**config.mk**
```make
export PLATFORM = ihp-sg13g2
export DESIGN_NAME = cam_pattern_gen
export DESIGN_NICKNAME = d
export VERILOG_FILES = /design/src/rtl/cam_pattern_gen.sv
export SDC_FILE = /design/constraint.sdc
export NUM_CORES = 1
export LEC_CHECK = 0
export BUFFER_PORTS_ARGS = -buffer_cell sg13g2_buf_2
export CAP_MARGIN = 20
export CORE_ASPECT_RATIO = 0.8
export CORE_MARGIN = 20
export CORE_UTILIZATION = 60
export DETAILED_ROUTE_END_ITERATION = 10
export GPL_TIMING_DRIVEN = 0
export PLACE_DENSITY_LB_ADDON = 0.1
export SYNTH_ARGS = -nofsm -noshare
export SYNTH_HDL_FRONTEND = slang
export SYNTH_SLANG_ARGS = --single-unit
```
**constraint.sdc**
```tcl
create_clock -name clk -period 3.1 [get_ports clk]
set_input_delay 0.155 -clock clk [delete_from_list [all_inputs] [get_ports clk]]
set_output_delay 0.155 -clock clk [all_outputs]
set_load 0.1 [all_outputs]
```
**src/rtl/cam_pattern_gen.sv**
```systemverilog
// OV7670-style camera source: free-running pixel clock plus vsync/href/byte stream
// with programmable geometry, blanking, bytes per pixel and a selectable test pattern.
module cam_pattern_gen #(
    parameter int LINE_PX  = 320,
    parameter int ROWS     = 240,
    parameter int H_BLANK  = 4,
    parameter int V_BLANK  = 4,
    parameter int BPP      = 2,
    parameter int BAR_PX   = 40,
    parameter int PCLK_DIV = 2
) (
    input  logic        clk,
    input  logic        rst,
    input  logic        enable,
    input  logic [1:0]  mode,
    input  logic [15:0] solid_color,
    output logic        CAM_pclk,
    output logic        CAM_vsync,
    output logic        CAM_href,
    output logic [7:0]  CAM_px_data,
    output logic        frame_done,
    output logic [15:0] frame_cnt
);
    localparam int ACT_B   = BPP * LINE_PX;
    localparam int LINE_T  = ACT_B + H_BLANK;
    localparam int FRAME_R = V_BLANK + ROWS;
    localparam int COL_W   = $clog2(LINE_T + 1);
    localparam int ROW_W   = $clog2(FRAME_R + 1);
    localparam int DIV_W   = $clog2(PCLK_DIV + 1);

    localparam logic [COL_W-1:0] COL_LAST   = COL_W'(LINE_T - 1);
    localparam logic [COL_W-1:0] COL_ACT    = COL_W'(ACT_B);
    localparam logic [ROW_W-1:0] ROW_LAST   = ROW_W'(FRAME_R - 1);
    localparam logic [ROW_W-1:0] ROW_VS_END = ROW_W'(V_BLANK / 2);
    localparam logic [ROW_W-1:0] ROW_ACT    = ROW_W'(V_BLANK);
    localparam logic [DIV_W-1:0] DIV_LAST   = DIV_W'(PCLK_DIV - 1);

    typedef enum logic [1:0] {IDLE, VSYNC, VBACK, ACTIVE} state_t;

    state_t             state, state_next;
    logic [DIV_W-1:0]   div_cnt;
    logic [COL_W-1:0]   col;
    logic [ROW_W-1:0]   row;
    logic [1:0]         mode_q;
    logic [15:0]        solid_q;
    logic               fall_tick;
    logic               at_origin;
    logic               relatch;
    logic               frame_end;
    logic [15:0]        x;
    logic [3:0]         y4;
    logic [15:0]        pix;
    logic               byte_lo;
    logic               href_d;
    logic [7:0]         data_d;

    assign fall_tick = (div_cnt == DIV_LAST) && CAM_pclk;
    assign at_origin = (row == '0) && (col == '0);

    // Counters name the position emitted on this fall tick; the state is resolved for it first.
    always_comb begin
        state_next = state;
        relatch    = 1'b0;
        frame_end  = 1'b0;
        case (state)
            IDLE: begin
                if (at_origin && enable) begin
                    state_next = VSYNC;
                    relatch    = 1'b1;
                end
            end
            VSYNC:  if (row == ROW_VS_END) state_next = VBACK;
            VBACK:  if (row == ROW_ACT)    state_next = ACTIVE;
            ACTIVE: begin
                if (at_origin) begin
                    frame_end = 1'b1;
                    if (enable) begin
                        state_next = VSYNC;
                        relatch    = 1'b1;
                    end else begin
                        state_next = IDLE;
                    end
                end
            end
            default: state_next = IDLE;
        endcase
    end

    always_comb begin
        x       = 16'(col) / 16'(BPP);
        y4      = 4'(row) - 4'(V_BLANK);
        byte_lo = (BPP == 2) && col[0];
        pix     = 16'h0000;
        case (mode_q)
            2'd0: begin
                case (3'(x / 16'(BAR_PX)))
                    3'd0: pix = 16'hFFFF;
                    3'd1: pix = 16'hFFE0;
                    3'd2: pix = 16'h07FF;
                    3'd3: pix = 16'h07E0;
                    3'd4: pix = 16'hF81F;
                    3'd5: pix = 16'hF800;
                    3'd6: pix = 16'h001F;
                    default: pix = 16'h0000;
                endcase
            end
            2'd1: pix = solid_q;
            2'd2: pix = x;
            default: pix = (x[3] ^ (y4 >= 4'd8)) ? 16'hFFFF : 16'h0000;
        endcase
        href_d = (state_next == ACTIVE) && (col < COL_ACT);
        data_d = href_d ? (byte_lo ? pix[7:0] : pix[15:8]) : 8'h00;
    end

    always_ff @(posedge clk or negedge rst) begin
        if (!rst) begin
            div_cnt     <= '0;
            CAM_pclk    <= 1'b0;
            state       <= IDLE;
            col         <= '0;
            row         <= '0;
            mode_q      <= 2'd0;
            solid_q     <= 16'h0000;
            CAM_vsync   <= 1'b0;
            CAM_href    <= 1'b0;
            CAM_px_data <= 8'h00;
            frame_done  <= 1'b0;
            frame_cnt   <= 16'h0000;
        end else begin
            frame_done <= 1'b0;
            if (div_cnt == DIV_LAST) begin
                div_cnt  <= '0;
                CAM_pclk <= ~CAM_pclk;
            end else begin
                div_cnt <= div_cnt + 1'b1;
            end
            if (fall_tick) begin
                state       <= state_next;
                CAM_vsync   <= (state_next == VSYNC);
                CAM_href    <= href_d;
                CAM_px_data <= data_d;
                if (relatch) begin
                    mode_q  <= mode;
                    solid_q <= solid_color;
                end
                if (frame_end) begin
                    frame_done <= 1'b1;
                    frame_cnt  <= frame_cnt + 16'd1;
                end
                if (col == COL_LAST) begin
                    col <= '0;
                    row <= (row == ROW_LAST) ? '0 : row + 1'b1;
                end else begin
                    col <= col + 1'b1;
                end
            end
        end
    end
endmodule

```
**ihp-sg13g2_excerpts/config.mk**
```make
# From ihp-sg13g2/config.mk (excerpt)
# A value set with ?= is a default, which the design's own settings replace.
export DONT_USE_CELLS += \
sg13g2_lgcp_1 \
sg13g2_sighold \
sg13g2_slgcp_1 \
sg13g2_dfrbp_2
export IO_PLACER_V ?= Metal2
export IO_PLACER_H ?= Metal3
export CORE_MARGIN ?= 17.5
export PLACE_DENSITY ?= 0.65
export MIN_ROUTING_LAYER    ?= Metal2
export MAX_ROUTING_LAYER    ?= Metal5
```
**ihp-sg13g2_excerpts/tech.lef**
```lef
# From ihp-sg13g2/lef/sg13g2_tech.lef (excerpt)
LAYER Metal2
  TYPE ROUTING ;
  DIRECTION VERTICAL ;
  PITCH 0.48 ;
  WIDTH 0.20 ;
END Metal2
LAYER Metal3
  TYPE ROUTING ;
  DIRECTION HORIZONTAL ;
  PITCH 0.42 ;
  WIDTH 0.20 ;
END Metal3
LAYER Metal4
  TYPE ROUTING ;
  DIRECTION VERTICAL ;
  PITCH 0.48 ;
  WIDTH 0.20 ;
END Metal4
LAYER Metal5
  TYPE ROUTING ;
  DIRECTION HORIZONTAL ;
  PITCH 0.42 ;
  WIDTH 0.20 ;
END Metal5
# From ihp-sg13g2/lef/sg13g2_stdcell.lef (excerpt)
SITE CoreSite
  CLASS CORE ;
  SIZE 0.48 BY 3.78 ;
END CoreSite
```
**ihp-sg13g2_excerpts/setRC.tcl**
```tcl
# From ihp-sg13g2/setRC.tcl (excerpt)
# kohm/um and pF/um, for estimates until the routed wires are extracted.
set_layer_rc -layer Metal2 -resistance 2.53519E-03 -capacitance 1.69121E-04
set_layer_rc -layer Metal3 -resistance 1.54329E-03 -capacitance 1.82832E-04
set_layer_rc -layer Metal4 -resistance 6.31424E-04 -capacitance 1.66454E-04
set_layer_rc -layer Metal5 -resistance 6.84051E-04 -capacitance 8.57431E-05
set_wire_rc -signal -resistance 2.07259E-03 -capacitance 1.73072E-04
set_wire_rc -clock -resistance 2.48603E-03 -capacitance 1.44812E-04
```
**ihp-sg13g2_excerpts/cells.lib**
```liberty
/* Parts of the Liberty data used for synthesis and timing (excerpt, values as in the source). It
   holds, for a selection of cell families, the type with the most instances after synthesis (run
   1). Some cells of the worst setup path after layout (run 1) are included. Some of that path's
   arcs have their delay table, with only the index points near the path's slews and loads. Of an
   arc's conditions, only those that set its delay on the path are kept. Further tables are
   examples, with their first few index points only. Other cells, attributes and tables are omitted.
   */
/* ihp-sg13g2/lib/sg13g2_stdcell_typ_1p20V_25C.lib */
library (sg13g2_stdcell_typ_1p20V_25C) {
  delay_model : table_lookup;
  capacitive_load_unit (1,pf);
  leakage_power_unit : "1pW";
  time_unit : "1ns";
  voltage_unit : "1V";
  input_threshold_pct_fall : 50;
  input_threshold_pct_rise : 50;
  nom_temperature : 25;
  nom_voltage : 1.2;
  output_threshold_pct_fall : 50;
  output_threshold_pct_rise : 50;
  slew_lower_threshold_pct_fall : 20;
  slew_lower_threshold_pct_rise : 20;
  slew_upper_threshold_pct_fall : 80;
  slew_upper_threshold_pct_rise : 80;
  operating_conditions (sg13g2_stdcell_typ_1p20V_25C) {
    process : 1;
    temperature : 25;
    voltage : 1.2;
  }
  power_lut_template (POWER_7x7ds1) {
    variable_1 : input_transition_time;
    variable_2 : total_output_net_capacitance;
  }
  lu_table_template (TIMING_DELAY_7x7ds1) {
    variable_1 : input_net_transition;
    variable_2 : total_output_net_capacitance;
  }
  power_lut_template (passive_POWER_7x1ds1) {
    variable_1 : input_transition_time;
  }
  cell (sg13g2_buf_1) {
    area : 7.2576;
    pin (X) {
      direction : "output";
      function : "A";
      max_capacitance : 0.3;
      timing () {
        related_pin : "A";
        timing_sense : positive_unate;
        timing_type : combinational;
        cell_rise (TIMING_DELAY_7x7ds1) {
          index_1 ("0.0186, 0.0966");
          index_2 ("0.039, 0.0648");
          values ( \
            "0.158891, 0.230819", \
            "0.192875, 0.26469" \
          );
        }
      }
    }
    pin (A) {
      direction : "input";
      capacitance : 0.00226339;
    }
  }
  cell (sg13g2_buf_8) {
    area : 23.5872;
    pin (X) {
      direction : "output";
      function : "A";
      max_capacitance : 2.4;
      timing () {
        related_pin : "A";
        timing_sense : positive_unate;
        timing_type : combinational;
        cell_rise (TIMING_DELAY_7x7ds1) {
          index_1 ("0.0966, 0.174, 0.3294");
          index_2 ("0.001, 0.1872, 0.312");
          values ( \
            "0.0936785, 0.167695, 0.211413", \
            "0.118276, 0.194256, 0.23788", \
            "0.153844, 0.234287, 0.277558" \
          );
        }
      }
    }
    pin (A) {
      direction : "input";
      capacitance : 0.00856578;
    }
  }
  cell (sg13g2_dfrbpq_1) {
    area : 48.9888;
    cell_leakage_power : 510.516;
    pin (Q) {
      direction : "output";
      function : "IQ";
      max_capacitance : 0.3;
      timing () {
        related_pin : "CLK";
        timing_sense : non_unate;
        timing_type : rising_edge;
        cell_fall (TIMING_DELAY_7x7ds1) {
          index_1 ("0.0186, 0.0966, 0.174");
          index_2 ("0.0234, 0.039, 0.0648, 0.108");
          values ( \
            "0.209118, 0.243731, 0.300859, 0.396453", \
            "0.246853, 0.281603, 0.338701, 0.434144", \
            "0.272107, 0.306819, 0.363899, 0.459339" \
          );
        }
      }
    }
    pin (CLK) {
      direction : "input";
      capacitance : 0.00276968;
      internal_power () {
        rise_power (passive_POWER_7x1ds1) {
          index_1 ("0.0186, 0.0966");
          values ( \
            "0.0110468, 0.0106605" \
          );
        }
      }
    }
    pin (D) {
      direction : "input";
      capacitance : 0.00141962;
    }
    pin (RESET_B) {
      direction : "input";
      capacitance : 0.00508666;
    }
    ff (IQ,IQN) {
      clear : "RESET_B'";
      clocked_on : "CLK";
      next_state : "D";
    }
  }
  cell (sg13g2_mux2_1) {
    area : 18.144;
    cell_leakage_power : 246.339;
    pin (X) {
      direction : "output";
      function : "(!S*A0)+(S*A1)";
      max_capacitance : 0.3;
      timing () {
        related_pin : "S";
        timing_sense : negative_unate;
        timing_type : combinational;
        when : "(A0 * !A1)";
        cell_fall (TIMING_DELAY_7x7ds1) {
          index_1 ("0.174, 0.3294");
          index_2 ("0.001, 0.0234");
          values ( \
            "0.193266, 0.259153", \
            "0.223782, 0.289763" \
          );
        }
      }
      internal_power () {
        related_pin : "S";
        rise_power (POWER_7x7ds1) {
          index_1 ("0.0186, 0.0966");
          index_2 ("0.001, 0.0234, 0.039");
          values ( \
            "0.00907677, 0.00945737, 0.00948487", \
            "0.00898543, 0.00934673, 0.00940513" \
          );
        }
      }
    }
    pin (A0) {
      direction : "input";
      capacitance : 0.00278055;
    }
    pin (A1) {
      direction : "input";
      capacitance : 0.00288461;
    }
    pin (S) {
      direction : "input";
      capacitance : 0.00505031;
    }
  }
  cell (sg13g2_nand2_1) {
    area : 7.2576;
    cell_leakage_power : 81.2456;
    pin (Y) {
      direction : "output";
      function : "!(A*B)";
      max_capacitance : 0.3;
    }
    pin (A) {
      direction : "input";
      capacitance : 0.00288593;
    }
    pin (B) {
      direction : "input";
      capacitance : 0.00297812;
    }
  }
  cell (sg13g2_nand2b_1) {
    area : 9.072;
    pin (Y) {
      direction : "output";
      function : "!(!A_N*B)";
      max_capacitance : 0.3;
      timing () {
        related_pin : "A_N";
        timing_sense : positive_unate;
        timing_type : combinational;
        cell_fall (TIMING_DELAY_7x7ds1) {
          index_1 ("0.0186, 0.0966");
          index_2 ("0.001, 0.0234, 0.039");
          values ( \
            "0.0626503, 0.158686, 0.222765", \
            "0.0948581, 0.191487, 0.25572" \
          );
        }
      }
    }
    pin (A_N) {
      direction : "input";
      capacitance : 0.00224218;
    }
    pin (B) {
      direction : "input";
      capacitance : 0.00302537;
    }
  }
  cell (sg13g2_nor4_1) {
    area : 10.8864;
    pin (Y) {
      direction : "output";
      function : "!(A+B+C+D)";
      max_capacitance : 0.3;
      timing () {
        related_pin : "A";
        timing_sense : negative_unate;
        timing_type : combinational;
        cell_rise (TIMING_DELAY_7x7ds1) {
          index_1 ("0.0186, 0.0966");
          index_2 ("0.001, 0.0234");
          values ( \
            "0.11587, 0.382602", \
            "0.141161, 0.408673" \
          );
        }
      }
    }
    pin (A) {
      direction : "input";
      capacitance : 0.00298675;
    }
    pin (B) {
      direction : "input";
      capacitance : 0.003003;
    }
    pin (C) {
      direction : "input";
      capacitance : 0.00297233;
    }
    pin (D) {
      direction : "input";
      capacitance : 0.00283259;
    }
  }
  cell (sg13g2_or2_1) {
    area : 9.072;
    pin (X) {
      direction : "output";
      function : "(A+B)";
      max_capacitance : 0.3;
      timing () {
        related_pin : "B";
        timing_sense : positive_unate;
        timing_type : combinational;
        cell_fall (TIMING_DELAY_7x7ds1) {
          index_1 ("0.0186, 0.0966, 0.174");
          index_2 ("0.001, 0.0234");
          values ( \
            "0.0860163, 0.150795", \
            "0.117977, 0.183621", \
            "0.140645, 0.207804" \
          );
        }
      }
    }
    pin (A) {
      direction : "input";
      capacitance : 0.00246875;
    }
    pin (B) {
      direction : "input";
      capacitance : 0.00229712;
    }
  }
  cell (sg13g2_xnor2_1) {
    area : 14.5152;
    cell_leakage_power : 194.767;
    pin (Y) {
      direction : "output";
      function : "!(A^B)";
      max_capacitance : 0.3;
    }
    pin (A) {
      direction : "input";
      capacitance : 0.00562179;
    }
    pin (B) {
      direction : "input";
      capacitance : 0.00508831;
    }
  }
}
```
**The excerpt's cells in the synthesized netlist (run 1)**

Instances and area:

| cell type | number | total area (um^2) |
|---|---|---|
| dfrbpq_1 | 68 | 3,331.2 |
| nand2_1 | 26 | 188.7 |
| xnor2_1 | 23 | 333.8 |
| mux2_1 | 22 | 399.2 |
| buf_1 | 11 | 79.8 |
| nand2b_1 | 9 | 81.6 |
| or2_1 | 6 | 54.4 |
| nor4_1 | 5 | 54.4 |
| buf_8 | 2 | 47.2 |
| other types (21) | 181 | 1,922.7 |
| total | 353 | 6,493.1 |

**Worst setup path after layout (run 1), arc by arc**

With extracted wires. A load is pins plus wire; the timer also models wire resistance, so a delay can differ from the table's value at that load.

- Path kind: register -> register
- Clock arrival at the launching flip-flop: 0.3315 ns

Arc by arc:

| cell type | arc | transitions | input wire delay (ns) | slew at the input (ns) | load capacitance (pF) | cell delay (ns) | output arrival (ns) |
|---|---|---|---|---|---|---|---|
| dfrbpq_1 | CLK to Q | rise to fall | 0.0000 | 0.0357 | 0.0454 | 0.2656 | 0.5972 |
| or4_1 | A to X | fall to fall | 0.0010 | 0.1438 | 0.0076 | 0.2498 | 0.8480 |
| or2_1 | B to X | fall to fall | 0.0001 | 0.0551 | 0.0042 | 0.1104 | 0.9585 |
| buf_4 | A to X | fall to fall | 0.0000 | 0.0314 | 0.0388 | 0.0946 | 1.0532 |
| nand2b_1 | A_N to Y | fall to fall | 0.0004 | 0.0432 | 0.0104 | 0.1134 | 1.1669 |
| nor4_1 | A to Y | fall to rise | 0.0000 | 0.0753 | 0.0140 | 0.2888 | 1.4557 |
| buf_2 | A to X | rise to rise | 0.0004 | 0.2852 | 0.0128 | 0.1622 | 1.6184 |
| buf_1 | A to X | rise to rise | 0.0000 | 0.0467 | 0.0588 | 0.2255 | 1.8439 |
| buf_8 | A to X | rise to rise | 0.0010 | 0.2434 | 0.0172 | 0.1409 | 1.9858 |
| buf_1 | A to X | rise to rise | 0.0001 | 0.0327 | 0.0551 | 0.2095 | 2.1954 |
| mux2_1 | S to X | rise to fall | 0.0002 | 0.2287 | 0.0048 | 0.2152 | 2.4108 |

- Arrival: 2.4109 ns
- Data required time: 3.3118 ns
- Path slack: 0.9009 ns

==> impl_metrics.csv, run 1 <==
group,metric,value,unit
outcome,status,"finished, violations left",
outcome,failed_checks,"fanout limit",
global_route,grt_use_total,7.92,%
critical_path,cp.arrival,2.41,ns
route,drt-initial-drc-count,184,
route,drt_first_pass_iters,4,
critical_path,ff2ff_setup_slack,0.90,ns
sta,finalHoldViolations,0,
layout,seq_area,3330,um^2
clocking,cts.clk_slew.worst_paths,0.04,ns
global_route,antenna_found_initial,0,
sta,fmax,455,MHz
logic_synthesis,ys_types,30,
clocking,cts_sinks,68,
clocking,cts_buffers,17,
critical_path,cp_max_fo,8,
sta,skew,0.00938,ns
critical_path,cp_top_family,"buffers and inverters",
logic_synthesis,yosysSeqAreaShare,51.3,%
sta,fin_crit,2.20,ns
clocking,clockRootBuffer,"buf_4",
critical_path,max_stage_delay,0.29,ns
route,vias_per_cell,6.35,
die,core_area,10100,um^2
min_path,hold_class,"in -> reg",
pwr,irDropWorstVdd,3.64,mV
sta,slew_violations,0,
min_path,hold_depth,2,
layout,multi_input_area,2920,um^2
sta,hold_slack,0.0146,ns
min_path,hp-start,"solid_color[10]",
layout,antenna_cells,0,
logic_synthesis,ys_ff_latch,68,
global_route,grt_max_degree,17,
logic_synthesis,syn_inst,353,
route,num_vias,2945,
critical_path,path_buf_inv,5,
critical_path,r2r_end,"solid_q[2]",
clocking,clk_latency,0.33,ns
global_route,grt_pass1_vias,2953,
sta,max_slew_margin,84.0,%
clocking,htreeDepth,4,
die,rows,23,
critical_path,endpoint_kind,"register",
sta,tightest_slew,0.402,ns
placed_design,port_buffers,48,
die,tapcell.inserted,0,
route,wl_per_cell,25.4,um
die,die_y,133,um
layout,fillers,411,
run,maxCapViolCount,0,
sta,setup_viol,0,
clocking,clockBufferDepth,2,
die,dieArea,20800,um^2
route,wirelength,11800,um
logic_synthesis,syn_area,6490,um^2
die,die_w,156,um
layout,layout-drive-gt1-share,16.2,%
critical_path,crit_top_cell,"buf_1",
route,antenna_left,0,
critical_path,cp-start-kind,"register",
critical_path,slowest_stage,"nor4_1",
placed_design,gp_congestion,0.498,
die,start_util,64.6,%
clocking,cts_tree,"done",
sta,drv_fanout,1,
route,drc,0,
clocking,post_cts_resized,0,
sta,setup_tns,0,ns
pwr,power.density,246,nW/um^2
sta,finalCritPeriodShare,70.9,%
sta,rsz0062_at_grt,"false",
global_route,overflow,0,
critical_path,crit_path_cell_trace,"or4_1 > or2_1 > buf_4 > nand2b_1 > nor4_1 > buf_2 > buf_1 > buf_8 > buf_1 > mux2_1",
critical_path,worstRegToRegCells,10,
die,io-pin-count,49,
logic_synthesis,syn_avg_cell_area,18.4,um^2
min_path,holdPathEnd,"solid_q[10]",
pwr,p_leak,201,nW
pwr,finalPower,1.90,mW
critical_path,r2r_start,"col[5]",
logic_synthesis,synth_warnings,1,
layout,areaGrowthSynthToFinish,18.5,%
global_route,grt_pass1_wl,18700,um
critical_path,crit_type,"reg -> reg",
logic_synthesis,syn_nets,374,
placed_design,hpwl,9150,um
layout,nets,475,
critical_path,crit_required,3.31,ns
[per-layer routing]
layer   up-vias  global-route usage, %  wire, um
Metal3       80                   12.8      5370
Metal2     1332                   19.5      6070
Metal1     1533                      -         -
Metal4        0                 0.0663       337
Metal5        -                      0         0
[per-stage QoR]
step | setup WS [ns] | cells | cell area [um^2] | util, %
final | 0.901 | 464 | 7700 | 76.5
after global routing | 0.799 | 464 | 7700 | 76.5
after CTS | 0.891 | 458 | 7600 | 75.6
after detailed placement | 0.899 | 428 | 7130 | 70.8
after global placement | 1.34 | 401 | 6930 | 68.9
after floorplan | 1.41 | 353 | 6490 | -
[sequential cells by signal, summed over array words and instances, names as in the netlist]
name         count
div_cnt          2
CAM_px_data      8
CAM_pclk         1
frame_cnt       16
row              8
col             10
state            2
frame_done       1
CAM_vsync        1
mode_q           2
CAM_href         1
solid_q         16
[placed cells by master (no fill, tap or decap), types with 16 or more instances in the layout]
| master | Yosys | final |
|---|---|---|
| a22oi_1 | 16 | 16 |
| xnor2_1 | 23 | 23 |
| inv_1 | 12 | 24 |
| mux2_1 | 22 | 22 |
| dfrbpq_1 | 68 | 68 |
| nand2_1 | 26 | 26 |
| nor2_1 | 16 | 16 |
| nand3_1 | 17 | 17 |
| buf_1 | 11 | 38 |
| buf_8 | 2 | 18 |
| buf_2 | 2 | 50 |
[cell type report]
type,instances,area share [%]
Timing Repair Buffer,82,9.69
Clock inverter,12,0.849
Buffer,17,2.26
Multi-Input combinational cell,256,38.0
Sequential cell,68,43.3
Inverter,12,0.849
Clock buffer,17,5.09
[power breakdown]
part | total (mW) | switching [mW] | internal, mW
Sequential | 1.19 | 0.00474 | 1.19
Combinational | 0.0530 | 0.0276 | 0.0253
Clock | 0.650 | 0.250 | 0.400
[worst register-to-register path, stage delays in order (launching register included)]
cell	delay, ns
dfrbpq_1	0.27
or4_1	0.25
or2_1	0.11
buf_4	0.09
nand2b_1	0.11
nor4_1	0.29
buf_2	0.16
buf_1	0.23
buf_8	0.14
buf_1	0.21
mux2_1	0.22
[kinds of logic (layout without fill, tap and decap cells)]
logic type / after synthesis / count (layout) / share of synthesized area (%)
AND/OR/NAND/NOR: 150 / 150 / 22.7
flip-flops: 68 / 68 / 51.3
AO/OA/AOI/OAI: 52 / 52 / 9.02
XOR/XNOR: 32 / 32 / 7.15
buffers and inverters: 29 / 140 / 3.69
multiplexers: 22 / 22 / 6.15
[worst max path at each step]
stage | to | slack (ns) | start | cells past startpoint
after floorplan | frame_cnt[15] | 1.41 | CAM_pclk | 7
after global placement | mode_q[0] | 1.34 | col[5] | 8
after detailed placement | solid_q[14] | 0.90 | col[5] | 10
after CTS | solid_q[14] | 0.89 | col[5] | 10
after global routing | solid_q[2] | 0.80 | col[5] | 10
final | solid_q[2] | 0.90 | col[5] | 10
[synth_stat cells]
master	count	area, um^2
dfrbpq_1	68	3330
nor2b_1	11	99.8
a221oi_1	11	160
mux2_1	22	399
nor4_2	4	87.1
and3_1	12	152
nor3_1	6	54.4
nor4_1	5	54.4
nand3b_1	8	102
a21oi_1	7	63.5
buf_4	2	29.0
o21ai_1	11	99.8
buf_2	2	18.1
nand2b_1	9	81.6
inv_1	12	65.3
xor2_1	9	131
nand4_1	8	87.1
buf_8	2	47.2
buf_1	11	79.8
xnor2_1	23	334
and2_1	14	127
a22oi_1	16	174
nor2_1	16	116
nand2_1	26	189
or3_1	1	12.7
or2_1	6	54.4
or4_1	2	29.0
and4_1	5	72.6
nand3_1	17	154
a21o_1	7	88.9
[repair_timing]
action                                 in CTS  in global routing
hold buffers                                1                  6
setup buffers                               0                  0
endpoints found under the hold margin       1                  6
Power figures use the tool's default switching activity.
==> inputs of run 2 (changes only) <==
- ABC_AREA: default -> 1
- CORE_UTILIZATION: 60 -> 58
- clock period: 3.1 -> 2.1 ns (I/O delays scaled with it)
==> run 2 against run 1 <==
- the flow still finishes with violations (fanout limit)
- sequential cell count unchanged
- global-route usage fell by 0.45 points
- critical path depth is 1 higher
- total power increased by 45%
- utilization fell by 4.0 points
- clock power rose by 46%
==> impl_metrics.csv, run 2 <==
group,metric,value,unit
outcome,status,"finished, violations left",
logic_synthesis,syn_avg_cell_area,16.0,um^2
placed_design,hpwl,8560,um
logic_synthesis,synth_warnings,1,
layout,final_util,72.5,%
clocking,post-cts-setup-buffers,0,
die,die_y,133,um
sta,fmax,572,MHz
logic_synthesis,synth_area_leader_cell,"dfrbpq_1",
route,num_vias,2863,
route,drt_first_pass_iters,4,
die,dieArea,20900,um^2
die,rows,24,
clocking,cts_tree,"done",
die,io-pin-count,49,
route,drc,0,
clocking,cts_hold_buf,18,
min_path,hold_class,"in -> reg",
logic_synthesis,ys.flop_type,"dfrbpq_1",
logic_synthesis,syn_nets,417,
logic_synthesis,syn_area,6330,um^2
critical_path,cp.arrival,1.96,ns
logic_synthesis,yosysMostFrequentCell,"nand2_1",
sta,max_slew_margin,73.6,%
sta,skew,0.00884,ns
sta,tightest_slew,0.662,ns
logic_synthesis,synth_top_area_share,52.6,%
critical_path,crit_type,"reg -> reg",
global_route,overflow,0,
critical_path,cp-start-kind,"register",
global_route,grt_pass1_wl,17700,um
sta,finalHoldViolations,0,
critical_path,max_stage_delay,0.25,ns
die,core_area,10600,um^2
sta,setup_viol,0,
sta,rsz0062_at_grt,"false",
clocking,post_cts_resized,0,
global_route,antenna_found_initial,0,
layout,antenna_cells,0,
sta,drv_fanout,1,
die,die_w,157,um
sta,setup_tns,0,ns
route,vias_per_cell,5.59,
critical_path,crit_path_cell_trace,"nor2_1 > nand3_1 > nor3_1 > nand2_1 > nor2_1 > nand2_1 > buf_2 > buf_1 > buf_4 > buf_1 > mux2_1",
sta,slew_violations,0,
clocking,htreeDepth,4,
placed_design,gp_congestion,0.478,
pwr,p_leak,228,nW
global_route,grt_pass1_vias,3019,
logic_synthesis,yosys-top-cells-count,"94 x nand2_1, 68 x dfrbpq_1, 50 x inv_1, 33 x nor2_1",
critical_path,endpoint_kind,"register",
route,antenna_left,0,
global_route,grt_use_total,7.47,%
logic_synthesis,ys_ff_latch,68,
clocking,clockRootBuffer,"buf_4",
clocking,cts_buffers,17,
logic_synthesis,yosysSeqAreaShare,52.6,%
route,wirelength,11000,um
logic_synthesis,syn_inst,396,
layout,nets,523,
layout,fillers,498,
logic_synthesis,ys_types,30,
critical_path,slowest_stage,"dfrbpq_1",
route,wl_metal4,280,um
placed_design,port_buffers,48,
critical_path,cp_top_family,"buffers and inverters",
route,wl_metal2,5440,um
layout,final_common_cell,"nand2_1",
layout,fin_area,7670,um^2
clocking,clockBufferDepth,2,
sta,fin_crit,1.75,ns
run,maxCapViolCount,0,
placed_design,dpl-instance-area,6920,um^2
sta,finalCritPeriodShare,83.2,%
layout,final_cell_mix,"94 x nand2_1, 68 x dfrbpq_1, 62 x inv_1",
route,top_layer_used,"Metal4",
layout,areaGrowthSynthToFinish,21.2,%
critical_path,path_buf_inv,4,
route,metal3_length,5300,um
global_route,grt_max_degree,17,
logic_synthesis,yosys-top-cells-area,"dfrbpq_1 53%, nand2_1 11%, mux2_1 5.2%",
pwr,power.density,357,nW/um^2
die,start_util,59.8,%
layout,layout-drive-gt1-share,17.0,%
route,wl_per_cell,21.5,um
outcome,failed_checks,"fanout limit",
pwr,irDropWorstVdd,4.31,mV
critical_path,cp_max_fo,8,
route,drt-initial-drc-count,148,
critical_path,crit_required,2.32,ns
clocking,cts_sinks,68,
clocking,clk_latency,0.34,ns
clocking,cts.clk_slew.worst_paths,0.03,ns
layout,reg_top3,"frame_cnt x16, solid_q x16, col x10",
die,tapcell.inserted,0,
==> run 2: cell count changes in the layout (fill, tap and decap cells not counted), moves of 14 or more <==
cell     delta
nor2_1     +17
inv_1      +38
a21oi_1    +14
buf_1      -14
and2_1     -14
nand2_1    +68
==> run 2: per-layer routing <==
| metal | GRT usage [%] | vias up |
|---|---|---|
| Metal1 | - | 1550 |
| Metal2 | 16.9 | 1258 |
| Metal3 | 13.3 | 55 |
| Metal4 | 0.0881 | 0 |
| Metal5 | 0 | - |
==> run 2: worst reg2reg max path: stages (launching register included) <==
cell      delay, ns
dfrbpq_1       0.25
nor2_1         0.15
nand3_1        0.10
nor3_1         0.10
nand2_1        0.08
nor2_1         0.09
nand2_1        0.07
buf_2          0.09
buf_1          0.19
buf_4          0.14
buf_1          0.18
mux2_1         0.18
==> run 2: cell families (layout without fill, tap and decap cells) <==
group                  count (synthesis)  count (layout)  synth area share, %
XOR/XNOR                              24              24                 5.50
buffers and inverters                 60             176                 6.16
AO/OA/AOI/OAI                         44              44                 7.05
flip-flops                            68              68                 52.6
AND/OR/NAND/NOR                      182             182                 23.5
multiplexers                          18              18                 5.16
==> run 2: worst paths after layout <==
check / from / end / slack, ns / cells past startpoint
worst max-delay path: col[7] / mode_q[1] / 0.35 / 11
min in group asynchronous: rst / solid_q[13] / 0.31 / 3
max in group asynchronous: rst / frame_cnt[9] / 1.49 / 4
worst min-delay path: enable / state[0] / 0.16 / 7
worst min register to register: div_cnt[0] / div_cnt[0] / 0.27 / 1
worst max register to register: col[7] / mode_q[1] / 0.35 / 11
==> run 2: layout make-up <==
type / instances / area [um^2] / share of cell area, %
Multi-Input combinational cell: 268 / 2610 / 34.0
Inverter: 53 / 312 / 4.07
Sequential cell: 68 / 3330 / 43.4
Timing Repair Buffer: 87 / 882 / 11.5
Clock inverter: 12 / 65.3 / 0.852
Buffer: 7 / 78.0 / 1.02
Clock buffer: 17 / 392 / 5.11
==> run 2: stage by stage <==
stage               std cells  hold WS, ns  power, mW  setup slack, ns
finish                    512        0.160       2.74            0.353
global route              512        0.180       2.81            0.167
CTS                       512        0.147       2.76            0.339
detailed placement        465        0.263       1.79            0.351
global placement          444        0.260       1.78            0.656
floorplan                 396        0.202       1.76            0.459
==> run 2: power by group <==
part / switching (mW) / internal (mW) / total [mW]
Clock: 0.358 / 0.591 / 0.949
Sequential: 0 / 1.74 / 1.74
Combinational: 0.0240 / 0.0305 / 0.0546
Total: 0.382 / 2.36 / 2.74
==> inputs of run 3 (changes only) <==
- CORE_UTILIZATION: 58 -> 52
- clock period: 2.1 -> 1.5 ns (I/O delays scaled with it)
==> run 3 against run 2 <==
- the flow still finishes with violations (fanout limit)
- utilization shrank 3.1 points
- largest power group unchanged
- largest cell class unchanged
- routed wire length rose by 12%
- sequential share of layout area decreased by 1.8 points
- critical endpoint is now col[9]
- clock-buffer cell count stayed put
- critical path type unchanged
==> impl_metrics.csv, run 3 (same netlist as run 2, synthesis figures left out) <==
group,metric,value,unit
outcome,status,"finished, violations left",
outcome,failed_checks,"fanout limit",
route,drc,0,
global_route,grt_pass1_vias,3129,
layout,final_common_cell,"nand2_1",
global_route,grt_max_degree,17,
critical_path,crit_required,1.71,ns
route,wl_per_cell,22.9,um
route,drt_first_pass_iters,4,
layout,fin_cells,537,
placed_design,port_buffers,48,
clocking,clockRootBuffer,"buf_4",
sta,setup_tns,0,ns
global_route,overflow,0,
route,wirelength,12300,um
layout,layout-drive-gt1-share,24.0,%
route,drt-initial-drc-count,162,
layout,nets,548,
sta,finalCritPeriodShare,95.6,%
die,rows,25,
die,die_y,139,um
critical_path,crit_type,"reg -> reg",
global_route,grt_pass1_wl,18800,um
sta,fin_crit,1.43,ns
die,start_util,54.5,%
sta,slew_violations,0,
sta,tightest_slew,0.377,ns
placed_design,gp_congestion,0.472,
critical_path,cp-start-kind,"register",
layout,areaGrowthSynthToFinish,27.3,%
sta,skew,0.00536,ns
sta,max_slew_margin,85.0,%
placed_design,hpwl,8770,um
die,tapcell.inserted,0,
layout,reg_top3,"frame_cnt x16, solid_q x16, col x10",
clocking,cts_tree,"done",
sta,finalHoldViolations,0,
clocking,htreeDepth,4,
route,vias_per_cell,5.75,
die,die_w,163,um
layout,fin_area,8060,um^2
placed_design,dpl-instance-area,6930,um^2
critical_path,slowest_stage,"dfrbpq_2",
die,core_area,11600,um^2
run,maxCapViolCount,0,
sta,fmax,698,MHz
pwr,p_leak,275,nW
sta,setup_viol,0,
min_path,hold_class,"in -> reg",
layout,final_cell_mix,"91 x nand2_1, 57 x inv_1, 54 x dfrbpq_1",
layout,fillers,554,
placed_design,place_ws,-0.294,ns
pwr,power.density,479,nW/um^2
global_route,grt_use_total,7.32,%
pwr,finalPower,3.86,mW
clocking,cts_sinks,68,
global_route,antenna_found_initial,0,
die,io-pin-count,49,
route,antenna_left,0,
critical_path,endpoint_kind,"register",
clocking,clockBufferDepth,2,
critical_path,cp_max_fo,8,
critical_path,max_stage_delay,0.19,ns
clocking,cts_buffers,17,
critical_path,cp.arrival,1.64,ns
sta,hold_slack,0.144,ns
critical_path,crit_path_cell_trace,"inv_4 > nand2_2 > nor2b_2 > buf_8 > buf_8 > inv_8 > nor2_2 > nand2_2 > nor3_2 > nand2_2 > nor2_2 > nand2_2 > inv_2 > a21oi_2 > nor3_2",
clocking,cts.clk_slew.worst_paths,0.03,ns
sta,drv_fanout,1,
pwr,irDropWorstVdd,13.5,mV
placed_design,dpl.cell_count,465,
critical_path,crit_top_cell,"nand2_2",
layout,antenna_cells,0,
layout,final_util,69.4,%
die,dieArea,22700,um^2
clocking,clk_latency,0.34,ns
sta,worst_slack,0.0666,ns
route,num_vias,3086,
## run 3: changes by cell type in the layout (fill, tap and decap cells not counted), sizes merged
cell	delta
buf	+25
## run 3: path summary, 6_finish.rpt
kind                       slack (ns)          to       start  cells past startpoint
max                              0.07      col[9]  div_cnt[1]                     15
max in group asynchronous        0.90   mode_q[0]         rst                      4
max reg2reg                      0.07      col[9]  div_cnt[1]                     15
min in group asynchronous        0.20      col[9]         rst                      3
min reg2reg                      0.26  div_cnt[0]  div_cnt[0]                      1
min                              0.14    state[0]      enable                      7
## run 3: report_power, final
part | total (mW) | internal [mW] | switching [mW]
clock | 1.35 | 0.827 | 0.521
combinational | 0.0759 | 0.0427 | 0.0331
sequential | 2.43 | 2.43 | 0
## run 3: critical path: cells and delay by family, from the launching register on
| kind | cells | cell delay [ns] |
|---|---|---|
| and+or+nand+nor | 9 | 0.79 |
| buffers and inverters | 5 | 0.28 |
| DFF | 1 | 0.19 |
| AOI/OAI and AO/OA | 1 | 0.06 |
## run 3: area by class of cell
type                    instances  area, um^2  area share, %
multi-input cells             268        2700           33.5
inverters                      53         321           3.98
clock inverters                12        65.3          0.810
clock buffers                  17         392           4.86
plain buffers                   7        78.0          0.968
repair buffers                112        1150           14.3
flip-flops and latches         68        3360           41.6
## run 3: metal layers
layer / GRT usage (%) / wire (um) / vias to the layer above
Metal1: - / - / 1606
Metal2: 17.0 / 6200 / 1388
Metal3: 12.6 / 5670 / 92
Metal4: 0.119 / 422 / 0
Metal5: 0 / 0 / -
## run 3: timing repair
item	CTS	global route
setup buffers	11	16
pin swaps	3	11
resized for setup	21	23
endpoints found under the hold margin	18	0
setup endpoints to repair	32	33
hold buffers	18	0
